**src/rtl/vector_stream_scheduler.sv**
```systemverilog
// vector_stream_scheduler: round-robin vector arbiter that serialises granted vectors into cell beats.
// streamOut layout, MSB to LSB: {isResult, wIndex, isLast, isFirst, isValid, data}.
module vector_stream_scheduler #(
  parameter int bitwidth = 8,
  parameter int inputVectorSize = 3,
  parameter int NUM_REQ = 2,
  parameter int GAP = 1,
  localparam int IW = inputVectorSize > 1 ? $clog2(inputVectorSize) : 1,
  localparam int LW = NUM_REQ > 1 ? $clog2(NUM_REQ) : 1,
  localparam int VW = inputVectorSize * bitwidth
) (
  input  logic                        clock,
  input  logic                        reset,
  input  logic                        enable,
  input  logic [NUM_REQ-1:0]          req_valid,
  input  logic [NUM_REQ*VW-1:0]       req_data,
  output logic [NUM_REQ-1:0]          req_ready,
  output logic [bitwidth+IW+3:0]      streamOut,
  output logic                        busy,
  output logic [15:0]                 vec_count
);
  typedef enum logic [1:0] {S_IDLE, S_STREAM, S_GAP} state_t;
  state_t state, next;
  logic [LW-1:0] last_grant, win;
  logic [IW-1:0] k, nk;
  logic [3:0] gcnt;
  logic [VW-1:0] vec, slice;
  logic [bitwidth-1:0] elem;
  logic grant, found, last_beat, gap_done, nvalid;
  always_comb begin
    win = last_grant;
    found = 1'b0;
    for (int i = 1; i <= NUM_REQ; i++) begin
      if (!found && req_valid[(int'(last_grant) + i) % NUM_REQ]) begin
        found = 1'b1;
        win = LW'((int'(last_grant) + i) % NUM_REQ);
      end
    end
    grant = state == S_IDLE && enable && found;
    last_beat = k == IW'(inputVectorSize - 1);
    gap_done = gcnt == 4'(GAP - 1);
    next = state == S_IDLE   ? (grant ? S_STREAM : S_IDLE) :
           state == S_STREAM ? (last_beat ? (GAP > 0 ? S_GAP : S_IDLE) : S_STREAM) :
                               (gap_done ? S_IDLE : S_GAP);
    slice = req_data[int'(win) * VW +: VW];
    nvalid = grant || (state == S_STREAM && !last_beat);
    nk = grant ? '0 : k + 1'b1;
    // Element 0 goes straight out on the grant edge; the rest come from the shifted copy.
    elem = grant ? slice[bitwidth-1:0] : vec[bitwidth-1:0];
  end
  assign req_ready = (grant && !reset) ? NUM_REQ'(1) << win : '0;
  assign busy = state != S_IDLE;
  always_ff @(posedge clock or posedge reset) begin
    if (reset) state <= S_IDLE;
    else state <= next;
  end
  always_ff @(posedge clock or posedge reset) begin
    if (reset) begin
      streamOut <= '0;
      k <= '0;
      gcnt <= '0;
      vec <= '0;
      last_grant <= LW'(NUM_REQ - 1);
      vec_count <= '0;
    end else begin
      streamOut <= nvalid ? {1'b0, nk, nk == IW'(inputVectorSize - 1), nk == '0, 1'b1, elem} : '0;
      if (nvalid) k <= nk;
      gcnt <= state == S_GAP ? gcnt + 1'b1 : '0;
      if (grant) begin
        vec <= slice >> bitwidth;
        last_grant <= win;
      end else if (state == S_STREAM) vec <= vec >> bitwidth;
      if (state == S_STREAM && last_beat) vec_count <= vec_count + 1'b1;
    end
  end
endmodule

```
**config.mk**
```make
export PLATFORM = asap7
export DESIGN_NAME = vector_stream_scheduler
export DESIGN_NICKNAME = d
export VERILOG_FILES = /design/src/rtl/vector_stream_scheduler.sv
export SDC_FILE = /design/constraint.sdc
export NUM_CORES = 1
export LEC_CHECK = 0
export BUFFER_PORTS_ARGS = -buffer_cell BUFx4_ASAP7_75t_R
export CAP_MARGIN = 20
export CORE_ASPECT_RATIO = 0.8
export CORE_UTILIZATION = 30
export CORNER = BC
export CTS_CLUSTER_SIZE = 10
export DETAILED_ROUTE_END_ITERATION = 8
export GPL_ROUTABILITY_DRIVEN = 0
export PLACE_DENSITY = 0.62
export SYNTH_ARGS = -nofsm -noshare
export SYNTH_HDL_FRONTEND = slang
export SYNTH_SLANG_ARGS = --single-unit
export TNS_END_PERCENT = 1
```
**constraint.sdc**
```tcl
# times in ps, capacitances in fF
create_clock -name clock -period 190 [get_ports clock]
set_clock_uncertainty 10 [all_clocks]
set_input_delay 19 -clock clock [delete_from_list [all_inputs] [get_ports clock]]
set_output_delay 19 -clock clock [all_outputs]
set_load 5 [all_outputs]
```
**asap7_excerpts/config.mk**
```make
# From asap7/config.mk (excerpt)
# The design's config.mk overrides what is set with ?=.
export DONT_USE_CELLS          = *x1p*_ASAP7* *xp*_ASAP7*
export DONT_USE_CELLS          += SDF* ICG*
export MIN_ROUTING_LAYER       ?= M2
export MIN_CLK_ROUTING_LAYER   ?= M4
export MAX_ROUTING_LAYER       ?= M7
```
**asap7_excerpts/tech.lef**
```lef
# From asap7/lef/asap7_tech_1x_201209.lef (excerpt)
LAYER M1
  TYPE ROUTING ;
  DIRECTION VERTICAL ;
  PITCH 0.036 ;
  WIDTH 0.018 ;
END M1
LAYER M2
  TYPE ROUTING ;
  DIRECTION HORIZONTAL ;
  WIDTH 0.018 ;
  PITCH 0.045 0.036 ;
END M2
LAYER M3
  TYPE ROUTING ;
  DIRECTION VERTICAL ;
  PITCH 0.036 ;
  WIDTH 0.018 ;
END M3
LAYER M4
  TYPE ROUTING ;
  DIRECTION HORIZONTAL ;
  PITCH 0.048 ;
  WIDTH 0.024 ;
END M4
LAYER M5
  TYPE ROUTING ;
  DIRECTION VERTICAL ;
  PITCH 0.048 ;
  WIDTH 0.024 ;
END M5
LAYER M6
  TYPE ROUTING ;
  DIRECTION HORIZONTAL ;
  PITCH 0.064 ;
  WIDTH 0.032 ;
END M6
LAYER M7
  TYPE ROUTING ;
  DIRECTION VERTICAL ;
  PITCH 0.064 ;
  WIDTH 0.032 ;
  TYPE ROUTING ;
  DIRECTION VERTICAL ;
END M7
# From asap7/lef/asap7sc7p5t_28_R_1x_220121a.lef (excerpt)
SITE asap7sc7p5t
  CLASS CORE ;
  SIZE 0.054 BY 0.270 ;
END asap7sc7p5t
```
**asap7_excerpts/setRC.tcl**
```tcl
# From asap7/setRC.tcl (excerpt)
# kohm/um and fF/um, for estimates until the routed wires are extracted.
set_layer_rc -layer M2 -resistance 4.62311E-02 -capacitance 1.84542E-01
set_layer_rc -layer M3 -resistance 3.63251E-02 -capacitance 1.53955E-01
set_layer_rc -layer M4 -resistance 2.03083E-02 -capacitance 1.89434E-01
set_layer_rc -layer M5 -resistance 1.93005E-02 -capacitance 1.71593E-01
set_layer_rc -layer M6 -resistance 1.18619E-02 -capacitance 1.76146E-01
set_layer_rc -layer M7 -resistance 1.25311E-02 -capacitance 1.47030E-01
set_wire_rc -signal -resistance 3.23151E-02 -capacitance 1.73323E-01
set_wire_rc -clock -resistance 5.13971E-02 -capacitance 1.44549E-01
```
**asap7_excerpts/cells.lib**
```liberty
/* Parts of the Liberty data used for synthesis and timing (excerpt, values as in the source).
   Cells: for some kinds of gate, the type with the most instances after synthesis of run 1. Some
   cells of the worst setup path after layout of run 1 are included. Delay tables are given for some
   arcs of that path. Further tables are examples, with their first few index points only. Units and
   nominal conditions, the same in each file, are given once. Other cells, attributes and tables are
   omitted. */
/* asap7/lib/NLDM/asap7sc7p5t_AO_RVT_FF_nldm_211120.lib.gz */
library (asap7sc7p5t_AO_RVT_FF_nldm_211120) {
  delay_model : table_lookup;
  capacitive_load_unit (1,ff);
  leakage_power_unit : "1pW";
  time_unit : "1ps";
  voltage_unit : "1V";
  nom_temperature : 0;
  nom_voltage : 0.77;
  operating_conditions (PVT_0P77V_0C) {
    process : 1;
    temperature : 0;
    voltage : 0.77;
  }
  cell (AO21x1_ASAP7_75t_R) {
    area : 0.08748;
    leakage_power () {
      value : 82.0151;
    }
    pin (Y) {
      direction : output;
      function : "(A1 * A2) + (B)";
    }
    pin (A1) {
      direction : input;
      capacitance : 0.620008;
    }
    pin (A2) {
      direction : input;
      capacitance : 0.634173;
    }
    pin (B) {
      direction : input;
      capacitance : 0.634463;
    }
  }
}
/* asap7/lib/NLDM/asap7sc7p5t_INVBUF_RVT_FF_nldm_220122.lib.gz */
library (asap7sc7p5t_INVBUF_RVT_FF_nldm_211120) {
  lu_table_template (delay_template_7x7_x1) {
    variable_1 : input_net_transition;
    variable_2 : total_output_net_capacitance;
  }
  cell (BUFx6f_ASAP7_75t_R) {
    area : 0.1458;
    pin (Y) {
      direction : output;
      function : "A";
      timing () {
        related_pin : "A";
        timing_sense : positive_unate;
        timing_type : combinational;
        cell_rise (delay_template_7x7_x1) {
          index_1 ("5, 10, 20, 40, 80, 160, 320");
          index_2 ("2.88, 5.76, 11.52, 23.04, 46.08, 92.16, 184.32");
          values ( \
            "11.1796, 12.8783, 15.8158, 21.211, 31.6714, 52.4367, 93.878", \
            "12.7552, 14.4453, 17.3573, 22.7503, 33.1754, 54.0266, 95.4381", \
            "15.2904, 17.0001, 19.9247, 25.3504, 35.7968, 56.5456, 97.9057", \
            "18.7636, 20.5212, 23.5191, 28.9429, 39.4394, 60.216, 101.649", \
            "23.2679, 25.1298, 28.2278, 33.6601, 44.03, 64.9119, 106.453", \
            "28.7549, 30.8306, 34.1025, 39.6278, 50.11, 70.8639, 112.367", \
            "34.8474, 37.2272, 40.9109, 46.8083, 57.3144, 77.7961, 119.399" \
          );
        }
      }
    }
    pin (A) {
      direction : input;
      capacitance : 1.33316;
    }
  }
  cell (INVx1_ASAP7_75t_R) {
    area : 0.04374;
    leakage_power () {
      value : 32.6162;
    }
    pin (Y) {
      direction : output;
      function : "!A";
    }
    pin (A) {
      direction : input;
      capacitance : 0.683716;
    }
  }
}
/* asap7/lib/NLDM/asap7sc7p5t_SIMPLE_RVT_FF_nldm_211120.lib.gz */
library (asap7sc7p5t_SIMPLE_RVT_FF_nldm_250407) {
  lu_table_template (delay_template_7x7) {
    variable_1 : input_net_transition;
    variable_2 : total_output_net_capacitance;
  }
  cell (AND3x1_ASAP7_75t_R) {
    area : 0.08748;
    cell_leakage_power : 64.4823;
    leakage_power () {
      value : 64.4823;
    }
    pin (Y) {
      direction : output;
      function : "(A * B * C)";
    }
    pin (A) {
      direction : input;
      capacitance : 0.653322;
    }
    pin (B) {
      direction : input;
      capacitance : 0.612447;
    }
    pin (C) {
      direction : input;
      capacitance : 0.645417;
    }
  }
  cell (OR2x2_ASAP7_75t_R) {
    area : 0.08748;
    pin (Y) {
      direction : output;
      function : "(A) + (B)";
      timing () {
        related_pin : "A";
        timing_sense : positive_unate;
        timing_type : combinational;
        cell_rise (delay_template_7x7) {
          index_1 ("5, 10, 20, 40, 80, 160, 320");
          index_2 ("1.44, 2.88, 5.76, 11.52, 23.04, 46.08, 92.16");
          values ( \
            "14.2837, 16.639, 20.7911, 28.583, 43.8749, 74.3142, 135.1", \
            "15.8444, 18.1936, 22.3534, 30.1464, 45.4442, 75.8885, 136.702", \
            "18.7859, 21.135, 25.2838, 33.0865, 48.3815, 78.8298, 139.64", \
            "23.0483, 25.4439, 29.649, 37.4877, 52.8024, 83.2469, 144.054", \
            "28.7377, 31.2608, 35.5156, 43.3421, 58.6588, 89.1381, 149.949", \
            "36.1603, 38.9041, 43.3287, 51.2177, 66.4324, 96.8967, 157.765", \
            "45.8217, 48.9425, 53.7418, 61.7519, 76.9515, 107.409, 168.211" \
          );
        }
      }
    }
    pin (A) {
      direction : input;
      capacitance : 0.574119;
    }
    pin (B) {
      direction : input;
      capacitance : 0.572042;
    }
  }
}
/* asap7/lib/NLDM/asap7sc7p5t_SEQ_RVT_FF_nldm_220123.lib */
library (asap7sc7p5t_SEQ_RVT_FF_nldm_220123) {
  power_lut_template (passive_power_template_7x1) {
    variable_1 : input_transition_time;
  }
  cell (DFFASRHQNx1_ASAP7_75t_R) {
    area : 0.37908;
    leakage_power () {
      value : 190.671;
    }
    pin (QN) {
      direction : output;
      function : "IQN";
    }
    pin (CLK) {
      direction : input;
      capacitance : 0.503152;
      internal_power () {
        when : "(!D * !RESETN * !SETN * !QN)";
        rise_power (passive_power_template_7x1) {
          index_1 ("5, 10");
          values ( \
            "0.3345, 0.32966" \
          );
        }
      }
    }
    pin (D) {
      direction : input;
      capacitance : 0.623429;
    }
    pin (RESETN) {
      direction : input;
      capacitance : 0.802909;
    }
    pin (SETN) {
      direction : input;
      capacitance : 1.16446;
    }
    ff (IQN,IQNN) {
      clear : "!SETN";
      clocked_on : "CLK";
      next_state : "!D";
      preset : "!RESETN";
    }
  }
}
```
Word-level counts from Yosys, hierarchy flattened
Index checks and enable logic that the tools add are counted.
- $add $sub $neg: 5
- $mul: 1
- order comparisons: 2
- equal/unequal tests: 4
- shift-type cells: 2
- mux-type cells: 22
- bitwise operators: 2
- reductions and logical operators: 15
- operators by type and width (cell ; count):
    $mux W24 ; 2
    $shiftx A48 B7 Y24 ; 1
    $add A16 B1 Y16 const B ; 1
    $mux W13 ; 1
    $mux W2 ; 6
    $mux W1 ; 11
    $mux W8 ; 1
    $eq A2 B2 Y1 const B ; 3
    $logic_and A1 B1 Y1 ; 6
    $lt A2 B3 Y1 const B ; 2
    $add A4 B1 Y4 const B ; 1
    $logic_not A2 Y1 ; 2
    $logic_not A4 Y1 ; 1
    $mux W4 ; 1
    $reduce_bool A2 Y1 ; 2
    $logic_not A1 Y1 ; 3
    $mul A1 B2 Y3 const B ; 1
    $add A1 B1 Y1 const B ; 2
    $add A2 B1 Y2 const B ; 1
    $and A1 B1 Y1 const A ; 2
    $eq A2 B1 Y1 const B ; 1
    $shl A1 B1 Y2 const A ; 1
    $logic_or A1 B1 Y1 ; 1
- register bits after elaboration: 62
- input port bits: 53
- output and inout bits: 33
- logic and storage cells: 60

Logic depth before layout (Yosys ltp)
Gate-level depths: netlist of run 1.
- depth after elaboration: 13
- mapped depth: 7
- mapped depth without buffers: 5

Worst setup path after synthesis of run 1
Ideal clock, no wire load.
- path type: register -> register
- start: register vec_count[1]
- end: register vec_count[15]
- arrival: 192.0 ps
- data required time: 164.4 ps
- setup slack: -27.5 ps
- cell stages (with the launch flop): 6
- path buffers: 0
- cells stage by stage: DFFASRHQNx1 OR4x1 OR5x1 OR5x1 OR3x1 XNOR2x1
- word-level cells in the longest chain between the ends: 1
- ends and longest elaborated chain (item ; RTL line ; source):
    start: declaration ; 20 ; output logic [15:0] vec_count
    start signal: assignment ; 73 ; if (state == S_STREAM && last_beat) vec_count <= vec_count + 1'b1;
    $add A16 B1 Y16 ; 73 ;
Every way passes these cells.
A chain may end at the register's enable or synchronous reset.

Worst setup path after layout of run 1
- start: register last_grant
- end: output port req_ready[1]
- word-level cells in the longest chain between the ends: 11
- elaborated cells between the ends (all ways): 18
- classes of those cells: 2 x add/sub; 1 x shift; 11 x mux; 4 x reduce/logical
- ends and longest elaborated chain (item ; RTL line ; source):
    start: declaration ; 24 ; logic [LW-1:0] last_grant, win;
    start signal: assignment ; 63 ; last_grant <= LW'(NUM_REQ - 1);
    start signal: assignment ; 71 ; last_grant <= win;
    $add A1 B1 Y1 ; 34, 36 ;
    $mux W1 (not written as such) (3 in a row) ; 34 ; if (!found && req_valid[(int'(last_grant) + i) % NUM_REQ]) begin
    $mux W1 ; 34 ;
    $logic_not A1 Y1 ; 34 ;
    $logic_and A1 B1 Y1 ; 34 ;
    $mux W1 ; 34 ;
    $logic_and A1 B1 Y1 ; 39 ; grant = state == S_IDLE && enable && found;
    $logic_and A1 B1 Y1 ; 51 ; assign req_ready = (grant && !reset) ? NUM_REQ'(1) << win : '0;
    $mux W2 (*) ; 51 ;
    end: declaration ; 17 ; output logic [NUM_REQ-1:0] req_ready,
Mark *: on every way between the ends. The rest lies on a longest branch, timed or not. The select of a mux whose other input is x is not followed.

The excerpt's cells in the synthesized netlist of run 1
- cells by type (library cell ; count ; area of all instances (um2)):
    DFFASRHQNx1 ; 52 ; 19.712
    AO21x1 ; 44 ; 3.849
    INVx1 ; 41 ; 1.793
    AND3x1 ; 38 ; 3.324
    OR2x2 ; 6 ; 0.525
    other types (17) ; 107 ; 10.906
    total ; 288 ; 40.110

Slew, load and delay along the final worst setup path of run 1
Extracted parasitics: loads include the wires, and delays are computed at the effective capacitance, not at the whole load.
- path type: register -> output
- clock arrival at the launching flip-flop: 42.2 ps
- arc by arc (library cell ; timing arc ; edges ; input wire delay (ps) ; input transition (ps) ; fanout ; output load (fF) ; cell delay (ps) ; arrival at the output (ps)):
    DFFASRHQNx1 ; CLK to QN ; rise to fall ; 0.0 ; 19.4 ; 1 ; 1.34 ; 44.0 ; 86.3
    INVx2 ; A to Y ; fall to rise ; 0.0 ; 18.3 ; 3 ; 2.79 ; 10.5 ; 96.8
    OR2x2 ; A to Y ; rise to rise ; 0.2 ; 13.0 ; 2 ; 2.22 ; 17.9 ; 114.9
    NAND2x1 ; B to Y ; rise to fall ; 0.2 ; 10.3 ; 1 ; 1.47 ; 8.1 ; 123.3
    BUFx6f ; A to Y ; fall to fall ; 0.1 ; 10.9 ; 5 ; 4.80 ; 14.4 ; 137.9
    OR3x1 ; B to Y ; fall to fall ; 0.8 ; 8.4 ; 1 ; 0.72 ; 19.9 ; 158.6
    INVx1 ; A to Y ; fall to rise ; 0.0 ; 8.4 ; 1 ; 1.47 ; 8.3 ; 166.9
    BUFx6f ; A to Y ; rise to rise ; 0.1 ; 11.2 ; 1 ; 5.42 ; 14.2 ; 181.3
- arrival: 182.0 ps
- data required time: 161.0 ps
- setup slack: -21.0 ps

==> impl_metrics.json, run 1 <==
{
  "design.portCount": 86,
  "groute.usage.overall_pct": 6.04,
  "slew_violations": 0,
  "initial_utilization_pct": 30.4,
  "routed_wirelength_um": 898,
  "max_slew.worst_pin.slew_ps": 88.1,
  "netlist_instances": 288,
  "clock_power_share_pct": 11.4,
  "design_area_um2": 58.2,
  "cp_top_family": "buffers and inverters",
  "failed_checks": "negative hold slack, negative setup slack",
  "maximum_number_of_pins_on_one_net_before_global_route_repair": 53,
  "fin_crit_sh_pct": 111,
  "worstSetupPathType": "flop to output pin",
  "placed_cells": 508,
  "critPathArrivalTime_ps": 182,
  "worst_hold_path_type": "primary input to async pin",
  "placedInstanceArea_um2": 54.5,
  "drtIter0Drc": 48,
  "power.share.switching_pct": 37.7,
  "port_buffers": 84,
  "synth_sequential_area_ratio_pct": 49.1,
  "run_status": "finished with violations",
  "internal-power_mw": 1.29,
  "critPathMostFrequentCell": "BUFx6f_ASAP7_75t_R",
  "netlist-cell-type-count": 22,
  "p_sw_mw": 0.784,
  "core_um2": 132,
  "synth-seq-cells": 52,
  "cts_tree": "done",
  "delay_contributed_by_the_slowest_stage_of_the_critical_path_ps": 44,
  "syn_to_final_growth_pct": 45.1,
  "setup_violations": 11,
  "inserted_clock_buffers": 5,
  "post_detailed_placement_half_perimeter_wirelength_um": 682,
  "place_worst_setup_slack_ps": -13.9,
  "start_kind": "flop",
  "dieWidth_um": 14.9,
  "clock_latency_at_the_later_pin_of_the_worst_skew_pair_ps": 44,
  "finalCriticalPeriod_ps": 211,
  "first_global_vias": 3025,
  "cts.htree.levels": 2,
  "dieArea_um2": 184,
  "cpMaxStageDelayCell": "DFFASRHQNx1_ASAP7_75t_R",
  "die_y_um": 12.3,
  "stdcell_count": 546,
  "clock_path_buffers": 2,
  "timing.final.hold_violations": 5,
  "layout-drive-gt1-share_pct": 43.2,
  "worstPathBufferInverterCount": 4,
  "post_route_drc_violation_count": 0,
  "final_ws_setup_ps": -21.0,
  "slew_headroom_pct": 72.5,
  "clock_sink_count": 52,
  "power.leakage_nw": 32.0,
  "num_rows": 38,
  "final_core_utilization_pct": 44.1,
  "grt_first_pass_wirelength_um": 1430,
  "power.share.combinational_pct": 59.8,
  "rsz0062_at_grt": "yes",
  "ratio_of_routed_vias_to_standard_cells": 5.64,
  "power_density_nw_per_um2": 35700,
  "finalHoldWorstSlack_ps": -0.946,
  "nNetsFinal": 522,
  "drt_pre_antenna_iters": 4,
  "critical_path_peak_fanout": 5,
  "routed-wl-m4_um": 74,
  "root_buffer_cell": "BUFx4_ASAP7_75t_R",
  "syn_avg_cell_area_um2": 0.139,
  "wl_m2_um": 376,
  "cp.required_ps": 161,
  "seq_power_share_pct": 28.9,
  "clkSlewWorstSetupHoldPaths_ps": 23,
  "fmax_mhz": 4740,
  "synth.cell_area_um2": 40.1,
  "route.antenna.remaining_nets": 0,
  "route.vias.total": 3080,
  "timing.setup.tns_ps": -127,
  "max_cap_viol": 0,
  "wl_per_cell_um": 1.64,
  "path_cells": "INVx2, OR2x2, NAND2x1, BUFx6f, OR3x1, INVx1, BUFx6f",
  "power_mw": 2.08,
  "critical_path.endpoint_type": "output pin",
  "m3_wirelength_um": 403,
  "grt_remaining_overflow": 0,
  "ys.warnings.count": 1,
  "n_antenna_cell": 0,
  "peakVddDrop_mv": 6.35
}
routing by layer:
layer	part of all wire [%]	track usage, %	up-vias
M6	0	0	0
M3	45	11.0	148
M4	8.2	2.10	47
M7	0	0	-
M1	-	-	1255
M2	42	14.4	1630
M5	4.8	2.24	0
what timing repair did:
action,CTS,global route
hold endpoints to repair,67,0
resized for setup,9,5
pin swaps,10,10
setup buffers,8,4
setup endpoints to repair,10,22
cloned,1,0
hold buffers,17,0
cell families (layout without fill, tap and decap cells):
kind of cell           after synthesis  in the layout  synth area share [%]
other                                2             53                 0.218
AND/OR/NAND/NOR                     91             91                  20.2
XOR/XNOR                            16             16                  6.43
AO/OA/AOI/OAI                       66             66                  16.0
flip-flops                          52             52                  49.1
buffers and inverters               61            192                  8.03
cells in the final DEF, fill, tap and decap left out, drive strengths merged:
cell type	Yosys	routed
AO21	44	44
OR5	2	2
AND2	8	8
AND4	2	2
DFFASRHQN	52	52
OR2	6	6
NOR2	2	2
AND3	38	38
TIEHI	1	52
OA211	17	17
XNOR2	14	14
NAND2	21	21
OR4	4	4
INV	43	44
BUF	18	148
OA21	1	1
OR3	8	8
TIELO	1	1
OAI21	4	4
XOR2	2	2
power groups by stage:
stage               sequential [mW]  clock, mW  combinational [mW]
global route                  0.606      0.253                1.29
floorplan                     0.617          0               0.835
CTS                           0.600      0.243                1.22
detailed placement            0.612          0                1.15
finish                        0.599      0.236                1.24
global placement              0.611          0                1.14
path summary, 6_finish.rpt:
check,from,end,slack (ps),cells past startpoint
max in group asynchronous,reset,last_grant,124,4
min in group clock,req_data[44],vec[12],1,4
worst min-delay path,reset,vec[15],-0.9,4
worst max register to register,vec_count[2],vec_count[15],-16,5
worst min register to register,vec_count[15],vec_count[15],32,2
worst max-delay path,last_grant,req_ready[1],-21,7
state kept, by name, indices dropped and copies added, names as in the netlist:
register	cells
streamOut	12
k	2
vec_count	16
state	1
gcnt	4
vec	16
last_grant	1
final cells by class:
class	count	area, um2
Tap cell	76	2.22
Clock buffer	7	0.816
Inverter	43	1.98
Timing Repair Buffer	141	13.9
Clock inverter	1	0.0729
Fill cell	702	73.7
Sequential cell	52	19.7
Tie cell	53	2.32
Multi-Input combinational cell	173	17.2
cells in the mapped netlist:
library cell             count  area [um2]
XNOR2x1_ASAP7_75t_R          1       0.175
TIELOx1_ASAP7_75t_R          1      0.0437
OR2x2_ASAP7_75t_R            6       0.525
INVx2_ASAP7_75t_R            2       0.117
OR4x1_ASAP7_75t_R            4       0.408
AND2x2_ASAP7_75t_R           8       0.700
INVx1_ASAP7_75t_R           41        1.79
DFFASRHQNx1_ASAP7_75t_R     52        19.7
OR3x1_ASAP7_75t_R            8       0.700
OA21x2_ASAP7_75t_R           1       0.102
AND3x1_ASAP7_75t_R          38        3.32
NAND2x1_ASAP7_75t_R         21        1.84
BUFx2_ASAP7_75t_R           18        1.31
OR5x1_ASAP7_75t_R            2       0.233
XNOR2x2_ASAP7_75t_R         13        2.08
AND4x1_ASAP7_75t_R           2       0.204
OA211x2_ASAP7_75t_R         17        1.98
AO21x1_ASAP7_75t_R          44        3.85
NOR2x1_ASAP7_75t_R           2       0.175
OAI21x1_ASAP7_75t_R          4       0.467
TIEHIx1_ASAP7_75t_R          1      0.0437
XOR2x2_ASAP7_75t_R           2       0.321
worst reg2reg max path: stages, from the launching register on:
cell,delay [ps]
DFFASRHQNx1_ASAP7_75t_R,45
OR4x1_ASAP7_75t_R,28
OR5x1_ASAP7_75t_R,35
OR5x1_ASAP7_75t_R,41
OR3x1_ASAP7_75t_R,26
XNOR2x1_ASAP7_75t_R,9
No activity file was read; power rests on OpenSTA's default activity.
==> run 2: changes to the inputs <==
--- a/config.mk
+++ b/config.mk
@@ -14,6 +14,7 @@
 export DETAILED_ROUTE_END_ITERATION = 8
 export GPL_ROUTABILITY_DRIVEN = 0
 export PLACE_DENSITY = 0.62
+export RECOVER_POWER = 25
 export SYNTH_ARGS = -nofsm -noshare
 export SYNTH_HDL_FRONTEND = slang
 export SYNTH_SLANG_ARGS = --single-unit
==> run 2 against run 1 <==
The flow finishes with violations (negative setup slack). Total power about the same. First-iteration DRC count stayed put. Via count is essentially flat. Sequential power about the same. Utilization decreased by 0.066 points. Combinational power barely moved. Register-to-register slack about the same. Routed wire length did not move. Sequential share of layout area is 0.051 points higher. Non-clock buffer count is the same. Maximum frequency is essentially flat. Largest cell class unchanged.
==> impl_metrics.json, run 2 (synthesized netlist as in run 1, its figures left out) <==
{
  "syn_to_final_growth_pct": 44.9,
  "critical_path_peak_fanout": 5,
  "fin_crit_sh_pct": 111,
  "worstPathBufferInverterCount": 4,
  "n_fill_cell": 701,
  "cpMaxStageDelayCell": "DFFASRHQNx1_ASAP7_75t_R",
  "power_mw": 2.08,
  "fmax_mhz": 4740,
  "finalCriticalPeriod_ps": 211,
  "worstSetupPathType": "flop to output pin",
  "clock_path_buffers": 2,
  "critPathArrivalTime_ps": 182,
  "die_y_um": 12.3,
  "failed_checks": "negative setup slack",
  "setup_violations": 11,
  "inserted_clock_buffers": 5,
  "multi_input_area_um2": 17.2,
  "cts.htree.levels": 2,
  "core_um2": 132,
  "stdcell_count": 546,
  "clock_latency_at_the_later_pin_of_the_worst_skew_pair_ps": 44,
  "path_cells": "INVx2, OR2x2, NAND2x1, BUFx6f, OR3x1, INVx1, BUFx6f",
  "groute.usage.overall_pct": 6.04,
  "clock_sink_count": 52,
  "dieWidth_um": 14.9,
  "power_density_nw_per_um2": 35700,
  "wl_per_cell_um": 1.64,
  "timing.final.hold_violations": 0,
  "r2r_slack_ps": -16,
  "cp.required_ps": 161,
  "start_kind": "flop",
  "grt_remaining_overflow": 0,
  "final_common_cell": "BUFx4_ASAP7_75t_R",
  "grt_first_pass_wirelength_um": 1430,
  "first_global_vias": 3025,
  "placed_cells": 508,
  "worstSetupStartpoint": "last_grant",
  "critPathMostFrequentCell": "BUFx6f_ASAP7_75t_R",
  "root_buffer_cell": "BUFx4_ASAP7_75t_R",
  "dieArea_um2": 184,
  "finalHoldWorstSlack_ps": 1.06,
  "design.portCount": 86,
  "rsz0062_at_grt": "yes",
  "num_rows": 38,
  "nNetsFinal": 522,
  "post_route_drc_violation_count": 0,
  "place_worst_setup_slack_ps": -13.9,
  "hold_path_end": "vec[12]",
  "routed_wirelength_um": 898,
  "slew_headroom_pct": 44.7,
  "r2r_startpoint": "vec_count[2]",
  "maximum_number_of_pins_on_one_net_before_global_route_repair": 53,
  "initial_utilization_pct": 30.4,
  "cts_tree": "done",
  "drt_pre_antenna_iters": 4,
  "ratio_of_routed_vias_to_standard_cells": 5.64,
  "worst_r2r_endpoint": "vec_count[15]",
  "final_ws_setup_ps": -21.0,
  "route.vias.total": 3079,
  "layout-drive-gt1-share_pct": 43.0,
  "n_antenna_cell": 0,
  "critical_path.endpoint_type": "output pin",
  "design_area_um2": 58.1,
  "reg.largest.list": "vec (16), vec_count (16), streamOut (12)",
  "post_detailed_placement_half_perimeter_wirelength_um": 682,
  "peakVddDrop_mv": 6.35,
  "run_status": "finished with violations",
  "port_buffers": 84,
  "cp_top_family": "buffers and inverters",
  "ff_latch_area_um2": 19.7,
  "power.leakage_nw": 31.9,
  "placedInstanceArea_um2": 54.5,
  "delay_contributed_by_the_slowest_stage_of_the_critical_path_ps": 44,
  "max_cap_viol": 0,
  "drtIter0Drc": 48,
  "layout_common_cells": "86 x BUFx4_ASAP7_75t_R, 52 x DFFASRHQNx1_ASAP7_75t_R, 52 x TIEHIx1_ASAP7_75t_R",
  "min-delay-start": "req_data[44]",
  "hold_path_depth": 4,
  "slew_violations": 0,
  "worst_hold_path_type": "primary input to flop",
  "route.antenna.remaining_nets": 0,
  "max_slew.worst_pin.slew_ps": 177,
  "clkSlewWorstSetupHoldPaths_ps": 23,
  "worst_r2r_path_depth": 5
}
==> run 2: cell count changes in the layout (fill, tap and decap cells not counted) <==
| cell | change |
|---|---|
| INVx2_ASAP7_75t_R | -1 |
| BUFx2_ASAP7_75t_R | +1 |
| BUFx6f_ASAP7_75t_R | -1 |
| INVx1_ASAP7_75t_R | +1 |
==> run 2: worst register-to-register path: stages, from the launching register on <==
cell                     delay, ps
DFFASRHQNx1_ASAP7_75t_R         45
OR4x1_ASAP7_75t_R               28
OR5x1_ASAP7_75t_R               35
OR5x1_ASAP7_75t_R               41
OR3x1_ASAP7_75t_R               26
XNOR2x1_ASAP7_75t_R              9
==> run 2: how the worst max path moves through the flow <==
stage	endpoint	slack, ps	cells past startpoint
4_1_cts	req_ready[1]	-21	7
5_1_grt	req_ready[1]	-27	7
6_report	req_ready[1]	-21	7
3_5_place_dp	vec_count[15]	-14	5
3_3_place_gp	vec_count[15]	-13	5
2_1_floorplan	vec_count[15]	-19	5
==> run 2: area by class of cell <==
class / count / area share [%]
tap: 76 / 3.81
clock buffer: 7 / 1.41
inverter: 43 / 3.39
sequential: 52 / 33.9
multi-input combinational: 173 / 29.6
tie: 53 / 3.99
timing repair buffer: 141 / 23.7
clock inverter: 1 / 0.125
==> run 2: through the flow <==
step	utilization [%]	setup TNS (ps)
after floorplan	-	-317
after global placement	41.3	-60.8
final	44.1	-127
after global routing	44.1	-199
after detailed placement	41.3	-75.0
after CTS	43.7	-130
==> run 2: what timing repair did <==
action | 4_1_cts | 5_1_grt
pin swaps | 10 | 10
gates cloned | 1 | 0
hold buffers | 17 | 0
gates resized for setup | 9 | 5
hold endpoints to repair | 67 | 0
endpoints found under the setup margin | 10 | 22
setup buffers | 8 | 4
==> run 2: metal layers <==
layer | GRT usage, % | routed length (um) | up-vias
M6 | 0 | 0 | 0
M2 | 14.4 | 376 | 1629
M1 | - | - | 1255
M7 | 0 | 0 | -
M4 | 2.10 | 74 | 47
M3 | 11.0 | 403 | 148
M5 | 2.24 | 43 | 0
==> run 2: power by group <==
part	internal (mW)	switching, mW
sequential	0.527	0.0729
clock	0.108	0.127
combinational	0.657	0.583
total	1.29	0.783
==> run 3: changes to the inputs <==
--- a/config.mk
+++ b/config.mk
@@ -5,6 +5,7 @@
 export SDC_FILE = /design/constraint.sdc
 export NUM_CORES = 1
 export LEC_CHECK = 0
+export ABC_AREA = 1
 export BUFFER_PORTS_ARGS = -buffer_cell BUFx4_ASAP7_75t_R
 export CAP_MARGIN = 20
 export CORE_ASPECT_RATIO = 0.8
@@ -13,7 +14,7 @@
 export CTS_CLUSTER_SIZE = 10
 export DETAILED_ROUTE_END_ITERATION = 8
 export GPL_ROUTABILITY_DRIVEN = 0
-export PLACE_DENSITY = 0.62
+export PLACE_DENSITY = 0.61
 export RECOVER_POWER = 25
 export SYNTH_ARGS = -nofsm -noshare
 export SYNTH_HDL_FRONTEND = slang
==> run 3 against run 2 <==
The flow still finishes with violations (negative setup slack). Via count is 9.5% higher. Highest routed layer unchanged. Final area is 11% higher. Clock-buffer cell count stayed put. First-iteration DRC count is 15% higher. Routed wire length is 8.0% higher. Hold slack better by 1.8 ps. Critical endpoint is now req_ready[0]. Utilization is 0.20 points lower. Die area is 10% higher. Synthesized cell count is 17% higher.
==> impl_metrics.json, run 3 <==
{
  "run_status": "finished with violations",
  "failed_checks": "negative setup slack",
  "placed_cells": 556,
  "multi_input_area_um2": 21.5,
  "grt_first_pass_wirelength_um": 1570,
  "first_global_vias": 3431,
  "post_detailed_placement_half_perimeter_wirelength_um": 752,
  "synth.cell_area_um2": 45.0,
  "yosysMostFrequentCell": "INVx1_ASAP7_75t_R",
  "clkSlewWorstSetupHoldPaths_ps": 22,
  "core_um2": 148,
  "seq_power_share_pct": 29.0,
  "yosys.area_share.adder_pct": 0,
  "syn_to_final_growth_pct": 43.8,
  "worst_r2r_endpoint": "vec_count[11]",
  "synth_top_cells_by_area": "DFFASRHQNx1_ASAP7_75t_R 44%, AO21x1_ASAP7_75t_R 7.6%, NOR2x1_ASAP7_75t_R 7.6%, INVx1_ASAP7_75t_R 5.4%, OAI21x1_ASAP7_75t_R 4.7%",
  "hold_path_depth": 4,
  "die_y_um": 13.0,
  "cts.htree.levels": 2,
  "slew_headroom_pct": 57.4,
  "peakVddDrop_mv": 7.00,
  "min-delay-start": "req_data[47]",
  "fin_crit_sh_pct": 108,
  "clock_latency_at_the_later_pin_of_the_worst_skew_pair_ps": 44,
  "placedInstanceArea_um2": 58.8,
  "reg.largest.list": "vec (16), vec_count (16), streamOut (12)",
  "r2r_slack_ps": 1,
  "critical_path.endpoint_type": "output pin",
  "rsz0062_at_grt": "yes",
  "netlist_instances": 337,
  "fmax_mhz": 4870,
  "inserted_clock_buffers": 5,
  "nNetsFinal": 595,
  "ys.warnings.count": 1,
  "slew_violations": 0,
  "grt_remaining_overflow": 0,
  "synth_area_leader_cell": "DFFASRHQNx1_ASAP7_75t_R",
  "design_area_um2": 64.7,
  "power.share.switching_pct": 40.7,
  "cp.required_ps": 161,
  "ff_latch_area_um2": 19.7,
  "maximum_number_of_pins_on_one_net_before_global_route_repair": 38,
  "critical_path_peak_fanout": 3,
  "finalCriticalPeriod_ps": 205,
  "groute.usage.overall_pct": 5.99,
  "dieArea_um2": 203,
  "ratio_of_routed_vias_to_standard_cells": 5.41,
  "netlist-cell-type-count": 26,
  "max_slew.worst_pin.slew_ps": 136,
  "clock_sink_count": 52,
  "setup_violations": 2,
  "post_synthesis_compound_gate_area_fraction_pct": 19.8,
  "n_antenna_cell": 0,
  "layout_common_cells": "87 x BUFx4_ASAP7_75t_R, 54 x INVx1_ASAP7_75t_R, 53 x BUFx2_ASAP7_75t_R",
  "port_buffers": 84,
  "synth_comb_area_leader": "simple AND/OR/NAND/NOR gates",
  "power.leakage_nw": 34.5,
  "critPathArrivalTime_ps": 176,
  "worst_r2r_path_depth": 8,
  "final_common_cell": "BUFx4_ASAP7_75t_R",
  "route.antenna.remaining_nets": 0,
  "timing.final.hold_violations": 0,
  "route.vias.total": 3371,
  "wl_per_cell_um": 1.56,
  "worstSetupPathType": "flop to output pin",
  "max_cap_viol": 0,
  "clock_path_buffers": 2,
  "layout-drive-gt1-share_pct": 43.6,
  "routed_wirelength_um": 970,
  "ys_dominant_reg_cell": "DFFASRHQNx1_ASAP7_75t_R",
  "post_route_drc_violation_count": 0,
  "synth_sequential_area_ratio_pct": 43.8,
  "power.share.combinational_pct": 59.0,
  "synth_xor_area_share_pct": 2.85,
  "synth.top_cell.area_share_pct": 43.8,
  "synth-simple-area-share_pct": 24.7,
  "drt_pre_antenna_iters": 2,
  "hold_path_end": "vec[15]",
  "p_sw_mw": 0.839,
  "n_fill_cell": 765,
  "worst_hold_path_type": "primary input to flop",
  "design.portCount": 86,
  "postSynth.asyncResetShare_pct": 100,
  "final_ws_setup_ps": -15.2,
  "internal-power_mw": 1.22,
  "num_rows": 40,
  "r2r_startpoint": "state[1]",
  "synth.top_cells.by_count": "56 x INVx1_ASAP7_75t_R, 52 x DFFASRHQNx1_ASAP7_75t_R, 39 x AO21x1_ASAP7_75t_R, 39 x NOR2x1_ASAP7_75t_R, 22 x AND2x2_ASAP7_75t_R",
  "cts_tree": "done",
  "dieWidth_um": 15.7,
  "root_buffer_cell": "BUFx4_ASAP7_75t_R",
  "initial_utilization_pct": 30.5,
  "drtIter0Drc": 55,
  "clock_power_share_pct": 12.0,
  "start_kind": "flop",
  "syn_avg_cell_area_um2": 0.134,
  "synth-seq-cells": 52,
  "power_density_nw_per_um2": 31900,
  "stdcell_count": 623
}
run 3: routing by layer:
layer	vias to the layer above	share of wire, %	routed length [um]	GRT usage [%]
M1	1406	-	-	-
M4	53	7.7	75	2.54
M3	146	45	439	11.2
M7	-	0	0	0
M2	1766	42	409	14.1
M6	0	0	0	0
M5	0	4.6	45	1.65
run 3: worst max-delay path, stage by stage (launching register included):
cell and delay (ps):
DFFASRHQNx1_ASAP7_75t_R 52, OR2x6_ASAP7_75t_R 24, BUFx12f_ASAP7_75t_R 13, AND4x2_ASAP7_75t_R 26, BUFx6f_ASAP7_75t_R 14
run 3: power by group through the flow:
stage	combinational, mW	sequential (mW)	clock [mW]
6_report	1.22	0.598	0.249
3_5_place_dp	1.14	0.612	0
5_1_grt	1.27	0.606	0.264
4_1_cts	1.20	0.598	0.251
3_3_place_gp	1.13	0.611	0
2_1_floorplan	0.857	0.621	0
run 3: worst max-delay path by stage:
stage,depth (start not counted),endpoint,slack [ps],from
finish,4,req_ready[0],-15,last_grant
global route,4,req_ready[0],-19,last_grant
CTS,4,req_ready[0],-16,last_grant
detailed placement,7,vec_count[11],3,state[1]
global placement,7,vec_count[11],6,state[1]
floorplan,4,req_ready[0],-2,streamOut[8]
run 3: cells by family (layout without fill, tap and decap cells):
logic type	after synthesis	in the layout
compound gates	88	88
other cells	2	53
simple gates	114	114
xor+xnor	8	8
buf+inv	73	228
flops	52	52
run 3: repair_timing:
| action | 4_1_cts | 5_1_grt |
|---|---|---|
| pin swaps | 1 | 3 |
| setup buffers | 7 | 1 |
| endpoints found under the hold margin | 39 | 0 |
| hold buffers | 51 | 0 |
| gates cloned | 0 | 0 |
| resized for setup | 6 | 6 |
| endpoints found under the setup margin | 3 | 21 |
run 3: area by class of cell:
| class | count | area share [%] |
|---|---|---|
| clock inverter | 1 | 0.113 |
| multi-input combinational | 210 | 33.2 |
| tie | 53 | 3.58 |
| clock buffer | 7 | 1.33 |
| sequential | 52 | 30.5 |
| timing repair buffer | 162 | 23.6 |
| inverter | 58 | 4.12 |
| tap | 80 | 3.60 |
run 3: metrics by stage:
| stage | hold WS, ps | utilization, % | power [mW] | setup TNS, ps | worst slack, ps |
|---|---|---|---|---|---|
| floorplan | 22.8 | - | 1.48 | -32.1 | -2.28 |
| global placement | 24.6 | 39.9 | 1.74 | 0 | 5.88 |
| detailed placement | 24.3 | 39.9 | 1.75 | 0 | 2.57 |
| CTS | 2.15 | 43.6 | 2.05 | -26.0 | -15.7 |
| global route | 1.49 | 43.9 | 2.14 | -55.1 | -19.3 |
| finish | 2.88 | 43.9 | 2.06 | -27.7 | -15.2 |
